[config.mk]
export PLATFORM = asap7
export DESIGN_NAME = gate_bank_exerciser
export DESIGN_NICKNAME = d
export VERILOG_FILES = /design/src/rtl/gate_bank_exerciser.sv
export SDC_FILE = /design/constraint.sdc
export NUM_CORES = 1
export LEC_CHECK = 0
export BUFFER_PORTS_ARGS = -buffer_cell BUFx2_ASAP7_75t_R
export CAP_MARGIN = 5
export CORE_MARGIN = 1
export CORE_UTILIZATION = 45
export CORNER = BC
export DETAILED_ROUTE_END_ITERATION = 6
export PLACE_DENSITY = 0.7
export REMOVE_ABC_BUFFERS = 1
export SYNTH_ARGS = -nofsm -noshare
export SYNTH_HDL_FRONTEND = slang
export SYNTH_SLANG_ARGS = --single-unit
[constraint.sdc]
# times in ps, capacitances in fF
create_clock -name clk -period 530 [get_ports clk]
set_input_delay 79.5 -clock clk [delete_from_list [all_inputs] [get_ports clk]]
set_output_delay 79.5 -clock clk [all_outputs]
set_load 2 [all_outputs]
[src/rtl/gate_bank_exerciser.sv]
// gate_bank_exerciser: exhaustive stimulus generator and response checker for
// a combinational NOT/AND/NAND/OR/NOR/XOR/XNOR gate bank. A start pulse sweeps
// every {a,b} operand pair, compares the returned results against locally
// computed values and reports pass/fail, a mismatch count, a per-function
// fail mask and the operands of the first failing vector.
module gate_bank_exerciser #(
  parameter int DATA_WIDTH = 4,
  parameter int RESULT_LAT = 0
) (
  input  logic                    clk,
  input  logic                    rst_n,
  input  logic                    start_in,
  output logic [DATA_WIDTH-1:0]   a_out,
  output logic [DATA_WIDTH-1:0]   b_out,
  input  logic [DATA_WIDTH-1:0]   not_in,
  input  logic [DATA_WIDTH-1:0]   and_in,
  input  logic [DATA_WIDTH-1:0]   nand_in,
  input  logic [DATA_WIDTH-1:0]   or_in,
  input  logic [DATA_WIDTH-1:0]   nor_in,
  input  logic [DATA_WIDTH-1:0]   xor_in,
  input  logic [DATA_WIDTH-1:0]   xnor_in,
  output logic                    busy_out,
  output logic                    done_out,
  output logic                    pass_out,
  output logic [2*DATA_WIDTH:0]   err_count_out,
  output logic [6:0]              fail_mask_out,
  output logic [DATA_WIDTH-1:0]   first_fail_a_out,
  output logic [DATA_WIDTH-1:0]   first_fail_b_out
);

  localparam int VW = 2 * DATA_WIDTH;
  localparam int CW = VW + 1;
  localparam logic [1:0] DRAIN_LAST = 2'(RESULT_LAT > 0 ? RESULT_LAT - 1 : 0);

  typedef enum logic [1:0] {
    S_IDLE  = 2'd0,
    S_RUN   = 2'd1,
    S_DRAIN = 2'd2,
    S_DONE  = 2'd3
  } state_t;

  state_t r_state;
  state_t w_state_next;

  // The operand registers double as the vector counter: {a,b} counts 0..N-1.
  logic [DATA_WIDTH-1:0] r_a;
  logic [DATA_WIDTH-1:0] r_b;
  logic                  r_valid;
  logic [1:0]            r_drain_cnt;

  logic [CW-1:0]         r_err;
  logic [6:0]            r_mask;
  logic [DATA_WIDTH-1:0] r_ff_a;
  logic [DATA_WIDTH-1:0] r_ff_b;
  logic                  r_pass;

  logic                  w_start;
  logic                  w_last;
  logic [VW-1:0]         w_v_inc;
  logic [DATA_WIDTH-1:0] w_ea;
  logic [DATA_WIDTH-1:0] w_eb;
  logic                  w_ev;
  logic [DATA_WIDTH-1:0] w_exp [7];
  logic [DATA_WIDTH-1:0] w_got [7];
  logic [6:0]            w_mis;
  logic                  w_hit;
  logic [CW-1:0]         w_err_next;

  assign w_start = (r_state == S_IDLE) && start_in;
  assign w_last  = (&r_a) && (&r_b);
  assign w_v_inc = {r_a, r_b} + {{(VW-1){1'b0}}, 1'b1};

  // State register
  always_ff @(posedge clk or negedge rst_n) begin
    if (!rst_n) r_state <= S_IDLE;
    else        r_state <= w_state_next;
  end

  // Next-state decode: RUN ends after the all-ones vector, DRAIN covers the result latency
  always_comb begin
    w_state_next = r_state;
    case (r_state)
      S_IDLE:  if (start_in) w_state_next = S_RUN;
      S_RUN:   if (w_last) w_state_next = (RESULT_LAT > 0) ? S_DRAIN : S_DONE;
      S_DRAIN: if (r_drain_cnt == DRAIN_LAST) w_state_next = S_DONE;
      S_DONE:  w_state_next = S_IDLE;
      default: w_state_next = S_IDLE;
    endcase
  end

  // Vector generator: operands step once per RUN cycle and wrap to 0 after the last one
  always_ff @(posedge clk or negedge rst_n) begin
    if (!rst_n) begin
      r_a     <= '0;
      r_b     <= '0;
      r_valid <= 1'b0;
    end else if (w_start) begin
      r_a     <= '0;
      r_b     <= '0;
      r_valid <= 1'b1;
    end else if (r_state == S_RUN) begin
      {r_a, r_b} <= w_v_inc;
      r_valid    <= !w_last;
    end
  end

  // Drain cycle counter, held at zero outside DRAIN
  always_ff @(posedge clk or negedge rst_n) begin
    if (!rst_n)                  r_drain_cnt <= 2'd0;
    else if (r_state != S_DRAIN) r_drain_cnt <= 2'd0;
    else                         r_drain_cnt <= r_drain_cnt + 2'd1;
  end

  // Operand/valid delay line matching the gate bank's result latency
  if (RESULT_LAT > 0) begin : g_dl
    logic [DATA_WIDTH-1:0] r_dl_a [RESULT_LAT];
    logic [DATA_WIDTH-1:0] r_dl_b [RESULT_LAT];
    logic [RESULT_LAT-1:0] r_dl_v;

    // Shift operands and the valid flag one stage per clock
    always_ff @(posedge clk or negedge rst_n) begin
      if (!rst_n) begin
        for (int i = 0; i < RESULT_LAT; i++) begin
          r_dl_a[i] <= '0;
          r_dl_b[i] <= '0;
        end
        r_dl_v <= '0;
      end else begin
        r_dl_a[0] <= r_a;
        r_dl_b[0] <= r_b;
        r_dl_v[0] <= r_valid;
        for (int i = 1; i < RESULT_LAT; i++) begin
          r_dl_a[i] <= r_dl_a[i-1];
          r_dl_b[i] <= r_dl_b[i-1];
          r_dl_v[i] <= r_dl_v[i-1];
        end
      end
    end

    assign w_ea = r_dl_a[RESULT_LAT-1];
    assign w_eb = r_dl_b[RESULT_LAT-1];
    assign w_ev = r_dl_v[RESULT_LAT-1];
  end else begin : g_nodl
    assign w_ea = r_a;
    assign w_eb = r_b;
    assign w_ev = r_valid;
  end

  // Expected and returned results, indexed in fail-mask bit order
  assign w_exp[0] = ~w_ea;
  assign w_exp[1] = w_ea & w_eb;
  assign w_exp[2] = ~(w_ea & w_eb);
  assign w_exp[3] = w_ea | w_eb;
  assign w_exp[4] = ~(w_ea | w_eb);
  assign w_exp[5] = w_ea ^ w_eb;
  assign w_exp[6] = ~(w_ea ^ w_eb);

  assign w_got[0] = not_in;
  assign w_got[1] = and_in;
  assign w_got[2] = nand_in;
  assign w_got[3] = or_in;
  assign w_got[4] = nor_in;
  assign w_got[5] = xor_in;
  assign w_got[6] = xnor_in;

  for (genvar gi = 0; gi < 7; gi++) begin : g_cmp
    assign w_mis[gi] = (w_got[gi] != w_exp[gi]);
  end

  assign w_hit      = w_ev && (|w_mis);
  assign w_err_next = r_err + {{(CW-1){1'b0}}, w_hit};

  // Result accumulation; pass is latched on entry to DONE so it includes the final check
  always_ff @(posedge clk or negedge rst_n) begin
    if (!rst_n) begin
      r_err  <= '0;
      r_mask <= '0;
      r_ff_a <= '0;
      r_ff_b <= '0;
      r_pass <= 1'b0;
    end else if (w_start) begin
      r_err  <= '0;
      r_mask <= '0;
      r_ff_a <= '0;
      r_ff_b <= '0;
      r_pass <= 1'b0;
    end else begin
      if (w_hit) begin
        r_err  <= w_err_next;
        r_mask <= r_mask | w_mis;
        if (r_err == '0) begin
          r_ff_a <= w_ea;
          r_ff_b <= w_eb;
        end
      end
      if ((w_state_next == S_DONE) && (r_state != S_DONE)) begin
        r_pass <= (w_err_next == '0);
      end
    end
  end

  assign a_out            = r_a;
  assign b_out            = r_b;
  assign busy_out         = (r_state == S_RUN) || (r_state == S_DRAIN);
  assign done_out         = (r_state == S_DONE);
  assign pass_out         = r_pass;
  assign err_count_out    = r_err;
  assign fail_mask_out    = r_mask;
  assign first_fail_a_out = r_ff_a;
  assign first_fail_b_out = r_ff_b;

endmodule

==> metrics.md, run 1 <==
| Metric | Value |
|---|---|
| Hold Crit Depth | 1 |
| Worst EP arrival | around 320 ps |
| I/O Buffers | 65 |
| Clock root buffer | BUFx2 |
| CTS resizes | 0 |
| WL per Instance | 1.75 um |
| FMAX | 3380 MHz |
| Pin count of the biggest net entering global routing | 39 |
| CP Class | reg -> reg |
| DR vias | roughly 2600 |
| Critical Path Fanout Max | 11 |
| Relative slew slack | 0.580 |
| Synthesis Warnings | 1 |
| Status | completed |
| Place WS | between 200 and 250 ps |
| DP Wirelength | between 500 and 600 um |
| Max Slew Vio Count | 0 |
| Clock Sinks | 38 |
| M4 Use GR | 0.0238 |
| GR Util All Layers | 0.0747 |
| Hold path startpoint | first_fail_b_out[3] |
| Hold Vio Cnt, Final | 0 |
| Slew @ Worst Pin | 134 ps |
| CTS clk-pin slew, worst paths | roughly 27 ps |
| Post-synth top flop | DFFASRHQNx1 |
| Setup violations, final | 0 |
| Req. time, crit path | 557 ps |
| # DRC | 0 |
| Most frequent cells in the layout | BUFx2, INVx1, DFFASRHQNx1, TIEHIx1, NAND2x1 |
| Post-CTS setup buffers | 0 |
| 1st-iter DRT viols | 50 |
| Commonest non-fill, non-tap cell in the layout | BUFx2 |
| GPL Wtd Cong | 0.561 |
| Vias per inst | around 6.2 |
| Antenna-violating nets left | 0 |
| RSZ-0062 raised after global routing | false |
| CTS Buf Count | 5 |
| Syn Std Cell Area | 36.4 um^2 |
| Initial Util | 0.456 |
| WL final | about 730 um |
| CP Capture Type | flip-flop |
| VDD IR max | around 2.5 mV |
| DRT Pass-1 Iters | 4 |
| Critical Path Source Type | flip-flop |
| Synth cell types | 32 |
| N_diodes | 0 |
| Register area share after synthesis | 0.395 |
| Fin crit period | 296 ps |
| Main area contributors after synthesis | DFFASRHQNx1, XNOR2x2, XOR2x2 |
| Hold WC Path Type | reg -> reg |
| GR peak layer | M2 |
| Total power | about 600 uW |
| Gr ovfl total | 0 |
| Vias in the first global route | around 2400 |
| Row count | 33 |
| Hold Buf Count CTS | 0 |
| Synth top area share | 0.395 |
| Setup TNS | 0 ps |
| First-pass GRT wire length | about 1.2 mm |
| Number of max-cap violations | 0 |
| Fin worst setup slack | about 230 ps |
| Ys async rst share | 1.00 |
| Syn Area/Cell | 0.141 um^2 |
| Power Density | 13500 nW/um^2 |
| GR Util M2 | 0.159 |
| Worst-Skew Late Latency | approximately 40 ps |
| Cell accounting for the most synthesized area | DFFASRHQNx1 |
| Reg2reg path depth | 8 |
| Die height | roughly 11 um |
| Cell count after synthesis | approximately 260 |
| Lkg Pwr | ~24 nW |
| DIE WIDTH | ~11 um |
| Die area | 121 um^2 |
| Setup Skew | just over 4 ps |
| Final Cycle Share | 0.559 |
| Area grow syn2layout | 20.2% |
| Core footprint | 79.9 um^2 |
| Synthesis-stage register bit count | 38 |
| Fraction of layout cells with a size suffix above 1 | 0.374 |
| CTS Buffer Depth | 2 |
| IO Pins | between 60 and 70 |
| CTS tree | done |
| Endpoint, Worst Hold | first_fail_b_out[3] |
| Reg-to-Reg Start | a_out[0] |
| H-Tree Depth | 2 |
| Nets@finish | approximately 380 |
| Worst R2R End | err_count_out[8] |
| M3 usage | 0.155 |
| FF-to-FF setup slack | 234 ps |
## sequential cells by signal, summed over array words and instances (netlist names)
name and count:
err_count_out 9, fail_mask_out 7, a_out 4, b_out 4, first_fail_a_out 4, first_fail_b_out 4, r_drain_cnt 2, r_state 2
pass_out 1, r_valid 1
## Yosys cell counts, drive strengths merged (3+ instances only)
master / count
INV: 41
DFFASRHQN: 38
XNOR2: 21
NAND2: 19
AND3: 16
BUF: 16
NOR2: 15
AO21: 14
XOR2: 12
OA21: 11
OR3: 9
OAI22: 8
AND4: 6
OR2: 6
OR4: 6
AND5: 5
OAI21: 5
AND2: 4
OA211: 3
## cell type report
class,instances,area [um^2]
timing repair buffer,65,4.74
clock buffer,8,0.846
tie,38,1.66
inverter,41,1.79
multi-input combinational,163,18.4
sequential,38,14.4
fill,439,36.1
tap,66,1.92
## report_power, final
part	internal, mW	switching, mW
sequential	0.145	0.0697
combinational	0.180	0.122
clock	0.0363	0.0360
total	0.362	0.228
## routing by layer
metal / part of all wire / wire (um) / vias to the layer above
M7: 0 / 0 / -
M6: 0 / 0 / 0
M5: 0.046 / 34 / 0
M4: 0.078 / 57 / 49
M3: 0.50 / 364 / 157
M2: 0.38 / 276 / 1424
M1: - / - / 979
## per-stage QoR
| step | std cells | instance area, um^2 | hold slack (ps) | utilization |
|---|---|---|---|---|
| 2_1_floorplan | 280 | 36.3 | 37.5 | - |
| 4_1_cts | 419 | 43.8 | 39.0 | 0.548 |
| 3_5_place_dp | 411 | 43.0 | 39.2 | 0.538 |
| 3_3_place_gp | 411 | 43.0 | 38.8 | 0.538 |
| 5_1_grt | 419 | 43.8 | 39.8 | 0.548 |
| 6_report | 419 | 43.8 | 39.0 | 0.548 |
## cell families after synthesis
kind of cell,after synthesis,synth area share
compound gates,44,0.133
flops,38,0.395
other cells,1,0.00120
simple gates,86,0.225
xor+xnor,33,0.147
buf+inv,57,0.0976
## worst max-delay path by stage
stage	start	end	slack [ps]	depth (start not counted)
after global placement	a_out[0]	err_count_out[8]	243	8
final	a_out[0]	err_count_out[8]	234	8
after CTS	a_out[0]	err_count_out[8]	236	8
after floorplan	a_out[0]	err_count_out[8]	254	8
after global routing	a_out[0]	err_count_out[8]	229	8
after detailed placement	a_out[0]	err_count_out[8]	240	8
## worst max-delay path, cell delays in order, from the launching register on
cell and delay, ps:
DFFASRHQNx1 80, XNOR2x1 31, XOR2x2 30, AND4x1 23, AND4x1 26, AO21x1 32
OR4x2 25, XNOR2x1 17, AND2x4 15
Note: power is estimated with default switching activity, not from simulation.
==> run 2, diff against run 1 <==
clock period = 280 ps   (was 530 ps; I/O delays follow)
==> metrics.md, run 2 (synthesis gave the netlist of run 1 again) <==
| Metric | Value |
|---|---|
| Clock Power Share | 0.118 |
| Row count | 33 |
| Req. time, crit path | 307 ps |
| # DRC | 0 |
| GPL Wtd Cong | between 0.5 and 0.6 |
| Fin crit period | approximately 270 ps |
| Hold WC Path Type | in -> reg |
| Combinational Power Share | 0.563 |
| Place WS | around 12 ps |
| Number of max-cap violations | 0 |
| DP Wirelength | ~600 um |
| CP Class | reg -> reg |
| Number of flip-flops in the largest register | 9 |
| FMAX | between 3000 and 4000 MHz |
| DRT Pass-1 Iters | 4 |
| Die area | roughly 120 um^2 |
| Critical Path Source Type | flip-flop |
| H-Tree Depth | 2 |
| Clock Sinks | 38 |
| Clock root buffer | BUFx2 |
| RSZ-0062 raised after global routing | false |
| Fin worst setup slack | approximately 7.7 ps |
| Multi-input logic area | between 15 and 20 um^2 |
| Final hold slack | ~20 ps |
| Commonest non-fill, non-tap cell in the layout | BUFx2 |
| Routed wl M3 | 355 um |
| Nets@finish | approximately 400 |
| Hold Crit Depth | 2 |
| Seq pwr share | 0.318 |
| CTS Buffer Depth | 2 |
| Pint | roughly 710 uW |
| DIE WIDTH | about 11 um |
| Hold Buf Count CTS | 0 |
| Core footprint | 79.9 um^2 |
| Reg-to-Reg Start | b_out[2] |
| GR Util All Layers | 0.0764 |
| Most frequent cells in the layout | BUFx2, INVx1, DFFASRHQNx1, TIEHIx1, NAND2x1 |
| M4 wire length | approximately 55 um |
| Filler instances | ~440 |
| Hold Vio Cnt, Final | 0 |
| FF-to-FF setup slack | 8 ps |
| Vias per inst | roughly 6 |
| WL per Instance | 1.72 um |
| Endpoint, Worst Hold | r_state[0] |
| Worst-Skew Late Latency | approximately 40 ps |
| Switching Fraction | 0.382 |
| Lkg Pwr | 25.2 nW |
| VDD IR max | about 4.8 mV |
| Relative slew slack | 0.614 |
| Worst EP arrival | between 200 and 300 ps |
| Reg2reg path depth | 8 |
| 1st-iter DRT viols | 53 |
| Wire length on M2 | 288 um |
| Antenna-violating nets left | 0 |
| Area grow syn2layout | 23.1% |
| Post-CTS setup buffers | 0 |
| Hold path startpoint | start_in |
| Worst R2R End | err_count_out[8] |
| N_diodes | 0 |
| Pin count of the biggest net entering global routing | 39 |
| Max Slew Vio Count | 0 |
| Gr ovfl total | 0 |
| I/O Buffers | between 60 and 70 |
| Fin cells | 431 |
| Fraction of layout cells with a size suffix above 1 | 0.395 |
| CTS clk-pin slew, worst paths | around 26 ps |
| First-pass GRT wire length | about 1.2 mm |
| CTS resizes | 0 |
| Initial Util | 0.456 |
| WL final | 740 um |
| Sequential Area | around 14 um^2 |
| Status | completed |
| Placed cell count | roughly 420 |
| CP Capture Type | flip-flop |
| Setup TNS | 0 ps |
| Power Density | ~26000 nW/um^2 |
| CTS Buf Count | 5 |
| Sw power | roughly 440 uW |
| Critical Path Fanout Max | 8 |
| Vias in the first global route | ~2500 |
| Crit path from | b_out[2] |
| Final Cycle Share | 0.973 |
| CTS tree | done |
| Setup violations, final | 0 |
| IO Pins | 66 |
| Setup Skew | 3.53 ps |
| Die height | approximately 11 um |
| Slew @ Worst Pin | between 100 and 150 ps |
| DR vias | approximately 2600 |
run 2: power by group through the flow:
| stage | Sequential (mW) | Combinational (mW) | Clock [mW] |
|---|---|---|---|
| finish | 0.366 | 0.648 | 0.136 |
| global route | 0.372 | 0.675 | 0.144 |
| CTS | 0.366 | 0.650 | 0.139 |
| detailed placement | 0.372 | 0.649 | 0 |
| global placement | 0.370 | 0.648 | 0 |
| floorplan | 0.393 | 0.462 | 0 |
run 2: metal layers:
layer / GRT usage / share of wire / vias up
M4: 0.0251 / 0.074 / 44
M2: 0.169 / 0.39 / 1391
M5: 0.0288 / 0.054 / 0
M7: 0 / 0 / -
M3: 0.151 / 0.48 / 135
M1: - / - / 1005
M6: 0 / 0 / 0
run 2: worst max-delay path, cell delays in order, from the launching register on:
cell	delay, ps
DFFASRHQNx1	63
XNOR2x1	26
XOR2x2	29
AND4x1	25
AND4x1	26
AO21x1	33
OR4x2	25
XNOR2x1	17
AND2x4	15
run 2: worst max-delay path by stage:
stage	endpoint	cells after the start	slack (ps)
floorplan	err_count_out[8]	8	4
global route	err_count_out[8]	8	3
CTS	err_count_out[8]	8	9
global placement	pass_out	9	13
finish	err_count_out[8]	8	8
detailed placement	err_count_out[8]	8	12
run 2: area by class of cell:
type | instances | share of cell area
Clock buffer | 8 | 0.0189
Multi-Input combinational cell | 163 | 0.411
Sequential cell | 38 | 0.321
Tie cell | 38 | 0.0371
Inverter | 41 | 0.0400
Timing Repair Buffer | 77 | 0.129
Tap cell | 66 | 0.0429
run 2: stage by stage:
step	instance area (um^2)	total power [mW]	util
floorplan	36.3	0.855	-
global placement	44.0	1.02	0.551
detailed placement	44.0	1.02	0.551
CTS	44.8	1.16	0.562
global route	44.8	1.19	0.562
finish	44.8	1.15	0.562
==> run 3, diff against run 2 <==
CELL_PAD_IN_SITES_DETAIL_PLACEMENT = 1   (was not set)
CELL_PAD_IN_SITES_GLOBAL_PLACEMENT = 1   (was not set)
CORE_UTILIZATION = 43   (was 45)
PLACE_DENSITY = not set   (was 0.7)
PLACE_DENSITY_LB_ADDON = 0.1   (was not set)
==> metrics.md, run 3 (synthesis gave the netlist of run 1 again) <==
| Metric | Value |
|---|---|
| Status | completed |
| Reg-to-Reg Start | a_out[3] |
| First-pass GRT wire length | around 1.3 mm |
| Number of max-cap violations | 0 |
| Hold Buf Count CTS | 0 |
| Vias per inst | about 6.2 |
| CTS Buf Count | 5 |
| # DRC | 0 |
| CP Capture Type | flip-flop |
| IO Pins | 66 |
| DIE WIDTH | about 11 um |
| Placed cell count | 423 |
| Row count | 33 |
| CP Class | reg -> reg |
| Gr ovfl total | 0 |
| Area grow syn2layout | 23.3% |
| Final Cycle Share | 0.965 |
| CP max stage cell | DFFASRHQNx1 |
| FMAX | 3700 MHz |
| Relative slew slack | 0.594 |
| Max Slew Vio Count | 0 |
| Die height | roughly 11 um |
| Pin count of the biggest net entering global routing | 39 |
| Crit path cell chain | XNOR2x1 -> XOR2x2 -> AND4x1 -> AND4x1 -> AO21x1 -> OR4x2 -> XNOR2x1 -> AND2x4 |
| DR vias | approximately 2700 |
| CTS tree | done |
| GPL Wtd Cong | approximately 0.53 |
| Vias in the first global route | about 2600 |
| Fin crit period | 270 ps |
| Core footprint | 81.3 um^2 |
| VDD IR max | ~4.6 mV |
| Worst R2R End | err_count_out[8] |
| Hold Crit Depth | 2 |
| DRT Pass-1 Iters | 3 |
| Fin cells | around 430 |
| Final hold slack | between 15 and 20 ps |
| Clock Sinks | 38 |
| Endpoint, Worst Hold | r_state[0] |
| Hold WC Path Type | in -> reg |
| Worst path top cell family by delay | simple AND/OR/NAND/NOR gates |
| 1st-iter DRT viols | 84 |
| Setup violations, final | 0 |
| RSZ-0062 raised after global routing | false |
| Commonest non-fill, non-tap cell in the layout | BUFx2 |
| Worst EP arrival | around 300 ps |
| Hold Vio Cnt, Final | 0 |
| CP bufs+invs | 0 |
| Worst-Skew Late Latency | between 30 and 40 ps |
| Die area | roughly 130 um^2 |
| H-Tree Depth | 2 |
| Req. time, crit path | ~310 ps |
| Fraction of layout cells with a size suffix above 1 | 0.395 |
| Nets@finish | 396 |
| CTS clk-pin slew, worst paths | about 26 ps |
| WL per Instance | about 1.8 um |
| WL final | 794 um |
| Critical Path Source Type | flip-flop |
| I/O Buffers | between 60 and 70 |
| Clock root buffer | BUFx2 |
| Critical Path Fanout Max | 8 |
| Setup TNS | 0 ps |
| Setup Skew | 4.02 ps |
| Initial Util | 0.448 |
| Slowest cell delay on critical path | about 64 ps |
| Lkg Pwr | 25.4 nW |
| FF-to-FF setup slack | around 9.9 ps |
| DP Wirelength | 637 um |
| Number of flip-flops in the largest register | 9 |
| GR Util All Layers | 0.0793 |
| Hold path startpoint | start_in |
| N_diodes | 0 |
| Reg2reg path depth | 8 |
| Slew @ Worst Pin | approximately 130 ps |
| Power Density | 25800 nW/um^2 |
| Most frequent cells in the layout | BUFx2, INVx1, DFFASRHQNx1, TIEHIx1, NAND2x1 |
| CTS Buffer Depth | 2 |
| Antenna-violating nets left | 0 |
==> run 3: changes by cell type in the layout (fill, tap and decap cells not counted) <==
cell,delta
BUFx8,-1
BUFx12,+1
BUFx3,+1
BUFx2,-1
==> run 3: repair_timing <==
item	in CTS	in global routing
setup buffers	0	1
endpoints found under the setup margin	0	1
gates resized for setup	0	0
==> run 3: through the flow <==
step                      setup WS, ps   util  cell area [um^2]  total power, mW
after floorplan                   3.76      -              36.3            0.855
after global placement            13.6  0.541              44.0             1.02
after detailed placement          10.7  0.541              44.0             1.02
after CTS                         7.13  0.551              44.8             1.16
after global routing              1.29  0.552              44.9             1.20
final                             9.88  0.552              44.9             1.16
==> run 3: worst reg2reg max path, stage delays in order (launching register included) <==
cell	delay (ps)
DFFASRHQNx1	64
XNOR2x1	27
XOR2x2	28
AND4x1	25
AND4x1	26
AO21x1	33
OR4x2	27
XNOR2x1	17
AND2x4	15
==> run 3: routing by layer <==
metal	global-route usage	vias up	routed length (um)
M7	0	-	0
M6	0	0	0
M5	0.0249	0	35
M4	0.0218	33	65
M3	0.154	129	368
M2	0.187	1490	324
M1	-	1007	-
==> run 3: worst max path at each step <==
stage / cells after the start / slack, ps / endpoint / startpoint
final: 8 / 10 / err_count_out[8] / a_out[3]
after global routing: 8 / 1 / err_count_out[8] / a_out[0]
after CTS: 8 / 7 / err_count_out[8] / b_out[3]
after detailed placement: 8 / 11 / err_count_out[8] / b_out[3]
after global placement: 8 / 14 / err_count_out[8] / b_out[3]
after floorplan: 8 / 4 / err_count_out[8] / a_out[0]
==> run 3: power breakdown <==
group | switching [mW] | total (mW) | internal [mW] | leakage, nW
combinational | 0.281 | 0.650 | 0.368 | 20.2
sequential | 0.0924 | 0.367 | 0.274 | 4.46
clock | 0.0687 | 0.141 | 0.0724 | 0.674
total | 0.442 | 1.16 | 0.715 | 25.4
==> run 3: layout make-up <==
cell class | instances | area, um^2
tap | 66 | 1.92
clock buffer | 7 | 0.831
timing repair buffer | 78 | 5.88
sequential | 38 | 14.4
tie | 38 | 1.66
inverter | 41 | 1.79
fill | 617 | 36.4
multi-input combinational | 163 | 18.4
